--- src/rtl/ram_arb_pkg.sv ---
// Shared types and helpers for the block-RAM port arbiter.
// rr_pick is a cyclic first-one search over up to MAX_REQ requesters.
package ram_arb_pkg;

  localparam int DEFAULT_ADDR_W = 11;
  localparam int DEFAULT_DATA_W = 16;
  localparam int MAX_REQ        = 8;
  localparam int PICK_IDX_W     = 3;

  typedef enum logic {IDLE, OWN} arb_state_e;

  typedef struct packed {
    logic                  found;
    logic [PICK_IDX_W-1:0] idx;
  } pick_t;

  // Walk from the highest offset down, so the candidate nearest to ptr is the one kept
  function automatic pick_t rr_pick(input logic [MAX_REQ-1:0] valid,
                                    input logic [PICK_IDX_W-1:0] ptr,
                                    input int n);
    pick_t res;
    int    j;
    res = '0;
    for (int k = MAX_REQ - 1; k >= 0; k--) begin
      if (k < n) begin
        j = (int'(ptr) + k) % n;
        if (valid[j]) begin
          res.found = 1'b1;
          res.idx   = PICK_IDX_W'(j);
        end
      end
    end
    return res;
  endfunction

endpackage

--- src/rtl/ram_port_arbiter_pick.sv ---
// Cyclic first-one search of width NUM_REQ starting at ptr.
// Thin wrapper that sizes the package search function to this arbiter.
module rr_priority_pick
  import ram_arb_pkg::*;
#(
  parameter int NUM_REQ = 2,
  parameter int IW      = 1
) (
  input  logic [NUM_REQ-1:0] valid,
  input  logic [IW-1:0]      ptr,
  output logic               found,
  output logic [IW-1:0]      idx
);

  pick_t p;

  assign p     = rr_pick(MAX_REQ'(valid), PICK_IDX_W'(ptr), NUM_REQ);
  assign found = p.found;
  assign idx   = IW'(p.idx);

endmodule

--- src/rtl/ram_port_arbiter.sv ---
// Round-robin arbiter sharing one block-RAM port among NUM_REQ requesters,
// with bounded bursts per owner and a one-cycle registered response strobe.
module ram_port_arbiter
  import ram_arb_pkg::*;
#(
  parameter int NUM_REQ   = 2,
  parameter int ADDR_W    = DEFAULT_ADDR_W,
  parameter int DATA_W    = DEFAULT_DATA_W,
  parameter int MAX_BURST = 4
) (
  input  logic                      clk,
  input  logic                      rst,
  input  logic [NUM_REQ-1:0]        req_valid,
  output logic [NUM_REQ-1:0]        req_ready,
  input  logic [NUM_REQ-1:0]        req_we,
  input  logic [NUM_REQ*ADDR_W-1:0] req_addr,
  input  logic [NUM_REQ*DATA_W-1:0] req_wdata,
  output logic [NUM_REQ-1:0]        rsp_valid,
  output logic [DATA_W-1:0]         rsp_rdata,
  output logic                      ram_en,
  output logic                      ram_we,
  output logic [ADDR_W-1:0]         ram_addr,
  output logic [DATA_W-1:0]         ram_wdata,
  input  logic [DATA_W-1:0]         ram_dout
);

  localparam int IW    = $clog2(NUM_REQ);
  localparam int CNT_W = $clog2(MAX_BURST + 1);
  localparam logic [IW-1:0]    LAST    = IW'(NUM_REQ - 1);
  localparam logic [CNT_W-1:0] CNT_MAX = CNT_W'(MAX_BURST);

  arb_state_e         state, stateNext;
  logic [IW-1:0]      ptr, ptrNext, owner, ownerNext, handPtr;
  logic [IW-1:0]      idlePick, handPick, win;
  logic               idleFound, handFound, grant, keep;
  logic [CNT_W-1:0]   cnt, cntNext;
  logic [NUM_REQ-1:0] ownerBit, grantVec;

  assign handPtr  = (owner == LAST) ? '0 : owner + IW'(1);
  assign ownerBit = NUM_REQ'(1) << owner;
  assign keep     = req_valid[owner] &&
                    ((cnt < CNT_MAX) || ((req_valid & ~ownerBit) == '0));
  assign grantVec = grant ? (NUM_REQ'(1) << win) : '0;

  rr_priority_pick #(.NUM_REQ(NUM_REQ), .IW(IW)) uIdlePick (
    .valid(req_valid), .ptr(ptr), .found(idleFound), .idx(idlePick)
  );

  rr_priority_pick #(.NUM_REQ(NUM_REQ), .IW(IW)) uHandPick (
    .valid(req_valid), .ptr(handPtr), .found(handFound), .idx(handPick)
  );

  always_ff @(posedge clk) begin
    if (rst) begin
      state     <= IDLE;
      ptr       <= '0;
      owner     <= '0;
      cnt       <= '0;
      rsp_valid <= '0;
    end else begin
      state     <= stateNext;
      ptr       <= ptrNext;
      owner     <= ownerNext;
      cnt       <= cntNext;
      rsp_valid <= grantVec;
    end
  end

  // Handover picks the next owner in the same cycle so bursts chain without a bubble
  always_comb begin
    stateNext = state;
    ptrNext   = ptr;
    ownerNext = owner;
    cntNext   = cnt;
    grant     = 1'b0;
    win       = '0;
    if (!rst) begin
      case (state)
        IDLE: begin
          if (idleFound) begin
            grant     = 1'b1;
            win       = idlePick;
            stateNext = OWN;
            ownerNext = idlePick;
            cntNext   = CNT_W'(1);
          end
        end
        OWN: begin
          if (keep) begin
            grant = 1'b1;
            win   = owner;
            if (cnt < CNT_MAX) cntNext = cnt + CNT_W'(1);
          end else begin
            ptrNext = handPtr;
            if (handFound) begin
              grant     = 1'b1;
              win       = handPick;
              ownerNext = handPick;
              cntNext   = CNT_W'(1);
            end else begin
              stateNext = IDLE;
            end
          end
        end
      endcase
    end
  end

  always_comb begin
    req_ready = grantVec;
    ram_en    = grant;
    ram_we    = 1'b0;
    ram_addr  = '0;
    ram_wdata = '0;
    if (grant) begin
      ram_we    = req_we[win];
      ram_addr  = req_addr[int'(win)*ADDR_W +: ADDR_W];
      ram_wdata = req_wdata[int'(win)*DATA_W +: DATA_W];
    end
  end

  assign rsp_rdata = ram_dout;

endmodule

--- config.mk ---
export PLATFORM = ihp-sg13g2
export DESIGN_NAME = ram_port_arbiter
export DESIGN_NICKNAME = d
export VERILOG_FILES = /design/src/rtl/ram_arb_pkg.sv /design/src/rtl/ram_port_arbiter_pick.sv /design/src/rtl/ram_port_arbiter.sv
export SDC_FILE = /design/constraint.sdc
export NUM_CORES = 1
export LEC_CHECK = 0
export ABC_CLOCK_PERIOD_IN_PS = 2500
export BUFFER_PORTS_ARGS = -buffer_cell sg13g2_buf_2
export CELL_PAD_IN_SITES_DETAIL_PLACEMENT = 1
export CELL_PAD_IN_SITES_GLOBAL_PLACEMENT = 1
export CORE_ASPECT_RATIO = 0.75
export CORE_MARGIN = 20
export CORE_UTILIZATION = 31
export DETAILED_ROUTE_END_ITERATION = 12
export PLACE_DENSITY = 0.92
export SETUP_SLACK_MARGIN = 0.4
export SYNTH_ARGS = -nofsm -noshare
export SYNTH_HDL_FRONTEND = slang
export SYNTH_SLANG_ARGS = --single-unit
--- constraint.sdc ---
create_clock -name clk -period 2.5 [get_ports clk]
set_clock_uncertainty 0.2 [all_clocks]
set_input_delay 0.125 -clock clk [delete_from_list [all_inputs] [get_ports clk]]
set_output_delay 0.125 -clock clk [all_outputs]
set_load 0.02 [all_outputs]
## Yosys cells after proc, flatten, opt, wreduce, memory -nomap -nowiden

Index checks and enable logic that the tools add are counted.

| word-level totals | value |
|---|---|
| flip-flop bits (word level) | 8 |
| bits of input ports | 76 |
| output and inout port bits | 49 |
| word-level logic and storage cells | 80 |

| cells by class | value |
|---|---|
| add/sub/neg operators | 4 |
| $mul | 1 |
| magnitude comparators | 7 |
| equality and inequality tests | 5 |
| shifts and indexed selects | 4 |
| muxes and demuxes | 42 |
| bitwise logic cells | 6 |
| reductions and logical operators | 6 |

Operator list:

| cell | number |
|---|---|
| 32-bit by 6-bit variable part select with 16-bit output | 1 |
| 1-bit two-way mux | 25 |
| 22-bit by 6-bit variable part select with 11-bit output | 1 |
| 16-bit two-way mux | 1 |
| 4-bit two-way mux | 4 |
| 3-bit two-way mux | 4 |
| 11-bit two-way mux | 1 |
| 2-bit by 5-bit < comparator with 1-bit output (second input constant) | 2 |
| 1-bit by 4-bit < comparator with 1-bit output (second input constant) | 2 |
| 3-bit by 2-bit != test with 1-bit output (second input constant) | 2 |
| 1-bit one-hot mux with 2 select lines | 3 |
| 3-bit one-hot mux with 2 select lines | 1 |
| 3-bit AND reduction | 2 |
| 1-bit by 4-bit multiplier with 5-bit output (second input constant) | 1 |
| 1-bit binary-select mux with 2-bit select | 2 |
| 1-bit by 2-bit < comparator with 1-bit output (second input constant) | 2 |
| 2-bit by 1-bit != test with 1-bit output (second input constant) | 2 |
| 1-bit by 1-bit left shift with 2-bit output (first input constant) | 2 |
| 1-bit adder (second input constant) | 3 |
| 3-bit by 1-bit adder with 3-bit output (second input constant) | 1 |
| 3-bit < comparator (second input constant) | 1 |
| 1-bit AND (first input constant) | 2 |
| 2-bit AND | 1 |
| 2-bit logical NOT | 1 |
| 7 further kinds | 8 |

## Depth between registers and ports, before layout

Gate-level depths: netlist of run 1.

| depth | value |
|---|---|
| depth in word-level cells | 16 |
| depth in mapped cells | 6 |
| depth with buffers taken out | 3 |

## Modules after synthesis

From an unflattened synthesis of run 1, not the netlist that was laid out.

| unflattened totals | value |
|---|---|
| cells, all modules | 149 |
| area total of the unflattened synthesis | 1977.6 µm² |

By module, submodules not included:

| module | instances | cells each | area an instance (µm²) | sequential area each (µm²) |
|---|---|---|---|---|
| ram_port_arbiter | 1 | 143 | 1923.2 | 391.9 |
| rr_priority_pick | 2 | 3 | 27.2 | 0.0 |

## Worst setup path before layout of run 1

Ideal clock, no wire load.

| timing | value |
|---|---|
| path kind | flip-flop to output port |
| start point | register state |
| end point | output ram_addr[9] |
| arrival time | 0.906 ns |
| data required time | 2.175 ns |
| setup slack | 1.269 ns |
| cell stages (with the launch flop) | 7 |
| path buffers | 3 |
| path through | dfrbpq_1 > buf_8 > and2_1 > a221oi_1 > buf_4 > buf_8 > mux2_1 |

| on the way | value |
|---|---|
| cells in the longest elaborated chain, start to end | 6 |
| elaborated cells between the ends (all ways) | 8 |
| those cells by class | mul: 1; shift: 1; mux: 5; bitwise: 1 |

RTL lines:

| what | line | source |
|---|---|---|
| start: declaration | ram_port_arbiter.sv:32 | `arb_state_e state, stateNext;` |
| start signal: assignment | ram_port_arbiter.sv:61 | `state <= stateNext;` |
| 1-bit inverter | -- |  |
| 1-bit one-hot mux with 2 select lines | ram_port_arbiter.sv:78 | `case (state)` |
| 1-bit two-way mux | ram_port_arbiter.sv:77 | `if (!rst) begin` |
| 1-bit by 4-bit multiplier with 5-bit output | ram_port_arbiter.sv:117 | `ram_addr = req_addr[int'(win)*ADDR_W +: ADDR_W];` |
| 22-bit by 6-bit variable part select with 11-bit output | ram_port_arbiter.sv:117 |  |
| 11-bit two-way mux (*) | ram_port_arbiter.sv:115 | `if (grant) begin` |
| end: declaration | ram_port_arbiter.sv:22 | `output logic [ADDR_W-1:0] ram_addr,` |

Every way passes the cells marked *; elsewhere a longest branch is shown, timed or not.

## Worst setup path in the final report of run 1

| timing | value |
|---|---|
| start point | register state |
| end point | output ram_we |

| on the way | value |
|---|---|
| cells in the longest elaborated chain, start to end | 6 |
| elaborated cells between the ends (all ways) | 8 |
| those cells by class | mux: 7; bitwise: 1 |

RTL lines:

| what | line | source |
|---|---|---|
| 1-bit inverter | -- |  |
| 1-bit one-hot mux with 2 select lines | ram_port_arbiter.sv:78 |  |
| 1-bit two-way mux | ram_port_arbiter.sv:77 |  |
| 1-bit two-way mux (implied by the code) (2 in series) | ram_port_arbiter.sv:116 | `ram_we = req_we[win];` |
| 1-bit two-way mux (*) | ram_port_arbiter.sv:115 |  |
| end: declaration | ram_port_arbiter.sv:21 | `output logic ram_we,` |

Every way passes the cells marked *; elsewhere a longest branch is shown, timed or not. The select of a mux whose other input is x is not followed.

==> metrics.md, run 1 <==
| Metric | Value |
|---|---|
| Final Hold Viols | `0` |
| Max Transition Viols Final | `0` |
| Outcome | `finished, final reports clean` |
| Vias | `approximately 1700` |
| Gr ovfl total | `0` |
| CTS Sinks | `8` |
| Unrepaired setup endpoints after global routing | `no` |
| Clock buffer depth | `2` |
| Inserted Diodes | `0` |
| Period Utilization, post-route | `between 70% and 80%` |
| CP Launch Type | `register` |
| Slew headroom | `between 90% and 100%` |
| Max H-tree Level | `1` |
| Setup total negative slack | `0 ns` |
| First-pass GRT wire length | `~12000 microns` |
| Gr usage total | `about 6.0%` |
| Drt pass-1 iters | `4` |
| Cell Chain, Critical Path | `buf_1 -> and2_1 -> a221oi_1 -> buf_1 -> buf_1 -> mux2_2 -> buf_2` |
| Overall die height | `118.6 microns` |
| Max frequency | `525.0 MHz` |
| Starting Density | `around a third` |
| DP HPWL | `roughly 6800 microns` |
| Largest net degree at the start of global routing | `9` |
| Area share of the largest cell type after synthesis | `20.26%` |
| Clock transition at path regs | `about 0.040 ns` |
| CP endpoint kind | `primary output` |
| Yosys reg bits | `8` |
| Pleak | `between 200 and 300 nW` |
| Yosys warning count | `1` |
| Peak supply drop | `approximately 1.8 mV` |
| Vias in the first global route | `between 1500 and 2000` |
| Sw frac | `29.10%` |
| Maximum fanout along the worst path | `7` |
| # Max-Cap Violations | `0` |
| Die width | `approximately 140 microns` |
| Final worst slack | `between 0.5 and 0.6 ns` |
| Fill count | `around 650` |
| Synthesized area per cell | `11.15 sq um` |
| Final wirelength | `7721 microns` |
| Crit path required time | `2.17 ns` |
| Antenna Nets Post-Route | `0` |
| Vias per inst | `5.174` |
| Pwr per Cell Area | `approximately 140 nW/um^2` |
| Synth cell types | `25` |
| Hold Crit Class | `primary input to primary output` |
| TritonCTS clock tree | `built` |
| Data arrival time of the worst path | `1.58 ns` |
| P_int | `roughly 0.33 mW` |
| Slowest Stage Delay on Critical Path | `~0.24 ns` |
| Total power | `~0.46 mW` |
| Final setup violating endpoints | `0` |
| Io pins | `between 100 and 150` |
| Initial DRC Count | `53` |
| Post-synthesis sequential area ratio | `15.35%` |
| Critical path class | `register to primary output` |
| R2R cell count | `6` |
| Synth area leaders | `nor3_1, mux2_2, dfrbpq_1` |
| Rows | `20` |
| Yosys top cell by area | `nor3_1` |
| Area of the core | `between 7000 and 8000 sq um` |
| Commonest non-fill, non-tap cell in the layout | `buf_2` |
| Register share of total power | `about 40%` |
| Clock power frac | `~16%` |
| Full die area | `~17000 sq um` |
| Finished Core Util | `42.17%` |
| Root buffer cell | `buf_4` |
| Share of cells above drive strength 1 | `a little under two fifths` |
| # port buffers | `92` |
| Clock Latency Late Sink | `roughly 0.16 ns` |
| Non-Filler Instances | `roughly 320` |
| Max-fanout violation count | `0` |
| Post-Syn Area | `2553 sq um` |
| Routed WL per cell | `between 20 and 25 microns` |
| Nets | `between 300 and 400` |
| Tapcells | `0` |
| CP max-delay cell | `buf_1` |
| Primary FF master, synth | `dfrbpq_1` |
| Logic pwr share | `~44%` |
| Dpl ws | `between 0.6 and 0.7 ns` |
| DRC viols | `0` |
| Hold Crit Depth | `0` |
| Switch Pwr | `about 0.13 mW` |
| Initial antenna violation count | `0` |
| Most common cell on crit path | `buf_1` |
| Area added between synthesis and finish | `30.06%` |
| Fin crit period | `1.905 ns` |
| Gate Count Post-Synth | `~230` |
| Commonest cells after routing, fill and taps aside | `buf_2, inv_1, nor3_1` |
| Routability-driven placement congestion ratio | `a little under 0.6` |
| Inst Count DP | `about 320` |
| Num CTS Buffers | `3` |
| Worst Tran Pin Value | `about 0.23 ns` |
## worst paths after layout
kind	start	to	slack, ns
worst max-delay path	state$_DFF_P_	ram_we	0.60
worst max register to register	state$_DFF_P_	rsp_valid[1]$_SDFF_PP0_	0.97
worst min-delay path	ram_dout[0]	rsp_rdata[0]	0.05
worst min register to register	cnt[1]$_SDFFE_PP0P_	cnt[1]$_SDFFE_PP0P_	0.13
## per-layer routing
| metal | vias up | global-route usage (%) | wire length [microns] |
|---|---|---|---|
| Metal1 | 897 | - | - |
| Metal2 | 746 | 15.56 | 4164 |
| Metal3 | 18 | 9.413 | 3479 |
| Metal4 | 0 | 0.08276 | 77 |
| Metal5 | - | 0 | 0 |
## critical path, delay by kind of cell, from the launching register on
| family | cells | cell delay [ns] |
|---|---|---|
| buf+inv | 4 | 0.68 |
| compound gates | 1 | 0.23 |
| mux | 1 | 0.21 |
| flops | 1 | 0.19 |
| simple gates | 1 | 0.10 |
## cell families after synthesis
| logic type | share of synthesized area, % |
|---|---|
| AO/OA/AOI/OAI | 5.117 |
| XOR/XNOR | 0.5686 |
| buffers and inverters | 26.79 |
| flip-flops | 15.35 |
| multiplexers | 22.74 |
| other | 0.2843 |
| AND/OR/NAND/NOR | 29.14 |
## cells in the mapped netlist, drive strengths merged, types with 2 or more instances
cell    count
nor3       57
inv        61
buf        36
nor2        2
nand2b      2
nor4        3
nand2       3
nand3b      2
a21oi       4
nor2b       4
dfrbpq      8
a221oi      4
mux2       30
o21ai       4
and2        4
## power groups by stage
stage                     logic [mW]  clock network [mW]  registers, mW
after global placement         0.200                   0          0.187
after global routing           0.223              0.0828          0.186
after detailed placement       0.206                   0          0.187
final                          0.204              0.0738          0.185
after CTS                      0.207              0.0774          0.185
after floorplan                0.148                   0          0.187
## layout make-up
| class | count | area [sq um] | area share, % |
|---|---|---|---|
| sequential | 8 | 391.9 | 11.80 |
| timing repair buffer | 118 | 1025 | 30.87 |
| tie | 8 | 58.06 | 1.749 |
| clock buffer | 3 | 43.55 | 1.311 |
| multi-input combinational | 123 | 1470 | 44.26 |
| inverter | 61 | 332.0 | 10.00 |
## state kept, by name, indices dropped and copies added, names as in the netlist
| name | cells |
|---|---|
| cnt | 3 |
| rsp_valid | 2 |
| owner | 1 |
| ptr | 1 |
| state | 1 |
## stage by stage
stage	instance area [sq um]	hold WS, ns
final	3320	0.05002
after floorplan	2604	0.09225
after CTS	3319	0.05008
after detailed placement	3275	0.05008
after global placement	3275	0.05008
after global routing	3320	0.05014
## timing repair
action                                  CTS  global route
gates resized for setup                   0             1
setup buffers                             0             0
hold buffers                              0             0
endpoints found under the setup margin    0             8
No activity file was read; power rests on OpenSTA's default activity.
==> run 2: changes to the inputs <==
- ABC_CLOCK_PERIOD_IN_PS: 2500 -> 1700
- CORE_UTILIZATION: 31 -> 26
- PLACE_DENSITY: 0.92 -> 0.82
- clock period: 2.5 -> 1.7 ns (I/O delays scaled with it)
==> metrics.md, run 2 (synthesis gave the netlist of run 1 again) <==
| Metric | Value |
|---|---|
| Worst Tran Pin Value | `roughly 0.17 ns` |
| Hold slack final | `0.01231 ns` |
| DRC viols | `0` |
| CP max-delay cell | `dfrbpq_2` |
| Critical path class | `register to primary output` |
| Largest net degree at the start of global routing | `9` |
| Inst Count DP | `around 320` |
| Tapcells | `0` |
| Max Transition Viols Final | `0` |
| Max FFs per register | `3` |
| Full die area | `roughly 19000 sq um` |
| Pwr per Cell Area | `approximately 200 nW/um^2` |
| Clock Latency Late Sink | `about 0.17 ns` |
| Clock transition at path regs | `approximately 0.040 ns` |
| Initial antenna violation count | `0` |
| Max H-tree Level | `1` |
| Pleak | `307.2 nW` |
| Fin crit period | `1.500 ns` |
| Rows | `21` |
| Non-Filler Instances | `approximately 350` |
| Finished Cell Area | `between 4000 and 5000 sq um` |
| Most common cell on crit path | `buf_8` |
| Routed WL per cell | `27.23 microns` |
| Worst path bufs/invs | `3` |
| Slew headroom | `between 90% and 100%` |
| Num CTS Buffers | `3` |
| Vias in the first global route | `~2000` |
| Unrepaired setup endpoints after global routing | `yes` |
| FF-to-FF setup slack | `around 0.52 ns` |
| Commonest non-fill, non-tap cell in the layout | `buf_2` |
| Overall die height | `approximately 130 microns` |
| Final Hold Viols | `0` |
| Hold Crit Class | `primary input to register` |
| Area added between synthesis and finish | `63.18%` |
| Maximum fanout along the worst path | `5` |
| Metal2 WL | `~5400 microns` |
| Root buffer cell | `buf_4` |
| Finished Core Util | `approximately 46%` |
| Data arrival time of the worst path | `approximately 1.2 ns` |
| Fill count | `around 700` |
| Die width | `between 150 and 200 microns` |
| Cell Chain, Critical Path | `xnor2_1 -> a221oi_1 -> buf_4 -> buf_8 -> mux2_2 -> buf_8` |
| Slowest Stage Delay on Critical Path | `0.20 ns` |
| Setup total negative slack | `0 ns` |
| Period Utilization, post-route | `approximately nine tenths` |
| CP top delay family | `buffers and inverters` |
| Area of the core | `~9000 sq um` |
| Metal3 WL | `approximately 4000 microns` |
| CTS Sinks | `8` |
| Antenna Nets Post-Route | `0` |
| Commonest cells after routing, fill and taps aside | `buf_2, inv_1, nor3_1` |
| Routed Metal4 length | `approximately 170 microns` |
| First-pass GRT wire length | `~14000 microns` |
| TritonCTS clock tree | `built` |
| Vias | `roughly 1800` |
| Peak supply drop | `roughly 2.1 mV` |
| CP endpoint kind | `primary output` |
| DP HPWL | `a little over 7000 microns` |
| Max frequency | `between 600 and 700 MHz` |
| Share of cells above drive strength 1 | `a little under two fifths` |
| Gr usage total | `under 10%` |
| Reg with most FFs | `cnt` |
| Final setup violating endpoints | `0` |
| CP Launch Type | `register` |
| Initial DRC Count | `65` |
| Starting Density | `~28%` |
| Vias per inst | `approximately 5.1` |
| Max-fanout violation count | `0` |
| Gr ovfl total | `0` |
| # port buffers | `between 90 and 100` |
| Nets | `roughly 430` |
| # Max-Cap Violations | `0` |
| Io pins | `approximately 130` |
| Clock buffer depth | `2` |
| Largest registers | `cnt (3), rsp_valid (2)` |
| Placed cell areas | `approximately 3300 sq um` |
| Final wirelength | `~9500 microns` |
| Drt pass-1 iters | `4` |
| Routability-driven placement congestion ratio | `approximately 0.6` |
| Outcome | `finished, final reports clean` |
| Inserted Diodes | `0` |
| Crit path required time | `approximately 1.4 ns` |
-- run 2: changes by cell type in the layout (fill, tap and decap cells not counted), sizes merged --
cell	delta
dlygate4sd3	+18
buf	+10
-- run 2: where the power goes --
part | switching, mW | internal (mW) | total, mW
clock network | 0.0493 | 0.0647 | 0.114
registers | 0.00530 | 0.267 | 0.272
logic | 0.186 | 0.256 | 0.442
total | 0.241 | 0.588 | 0.828
-- run 2: repair_timing --
| action | 4_1_cts | 5_1_grt |
|---|---|---|
| hold buffers | 18 | 0 |
| setup buffers | 6 | 0 |
| setup endpoints to repair | 31 | 30 |
| endpoints found under the hold margin | 18 | 0 |
| pin swaps | 2 | 1 |
| gates resized for setup | 41 | 6 |
-- run 2: stage by stage --
stage / worst slack, ns / power (mW)
after floorplan: 0.5093 / 0.4925
after global placement: 0.2491 / 0.5723
after detailed placement: 0.1654 / 0.5831
after CTS: 0.1959 / 0.8188
after global routing: 0.1227 / 0.8692
final: 0.1995 / 0.8284
-- run 2: layer usage --
layer | track usage, % | vias to the layer above | share of wire, %
Metal4 | 0 | 0 | 1.8
Metal5 | 0 | - | 0
Metal3 | 9.615 | 29 | 42
Metal2 | 17.11 | 800 | 56
Metal1 | - | 955 | -
-- run 2: path summary, 6_finish.rpt --
kind | startpoint | endpoint | depth (start not counted)
max | cnt[2]$_SDFFE_PP0P_ | ram_addr[8] | 6
min | req_valid[0] | ptr$_SDFFE_PP0P_ | 4
max reg2reg | cnt[2]$_SDFFE_PP0P_ | rsp_valid[1]$_SDFF_PP0_ | 6
min reg2reg | cnt[1]$_SDFFE_PP0P_ | cnt[1]$_SDFFE_PP0P_ | 2
-- run 2: cell type report --
cell class | count | area [sq um] | share of cell area [%]
multi-input combinational | 123 | 1473 | 35.37
tie | 8 | 58.06 | 1.394
clock buffer | 3 | 43.55 | 1.045
timing repair buffer | 146 | 1862 | 44.69
inverter | 61 | 332.0 | 7.970
sequential | 8 | 397.4 | 9.538
-- run 2: tightest hold or removal path, delay by kind of cell --
family | cells | cell delay [ns]
AO/OA/AOI/OAI | 1 | 0.07
buffers and inverters | 1 | 0.08
AND/OR/NAND/NOR | 2 | 0.11
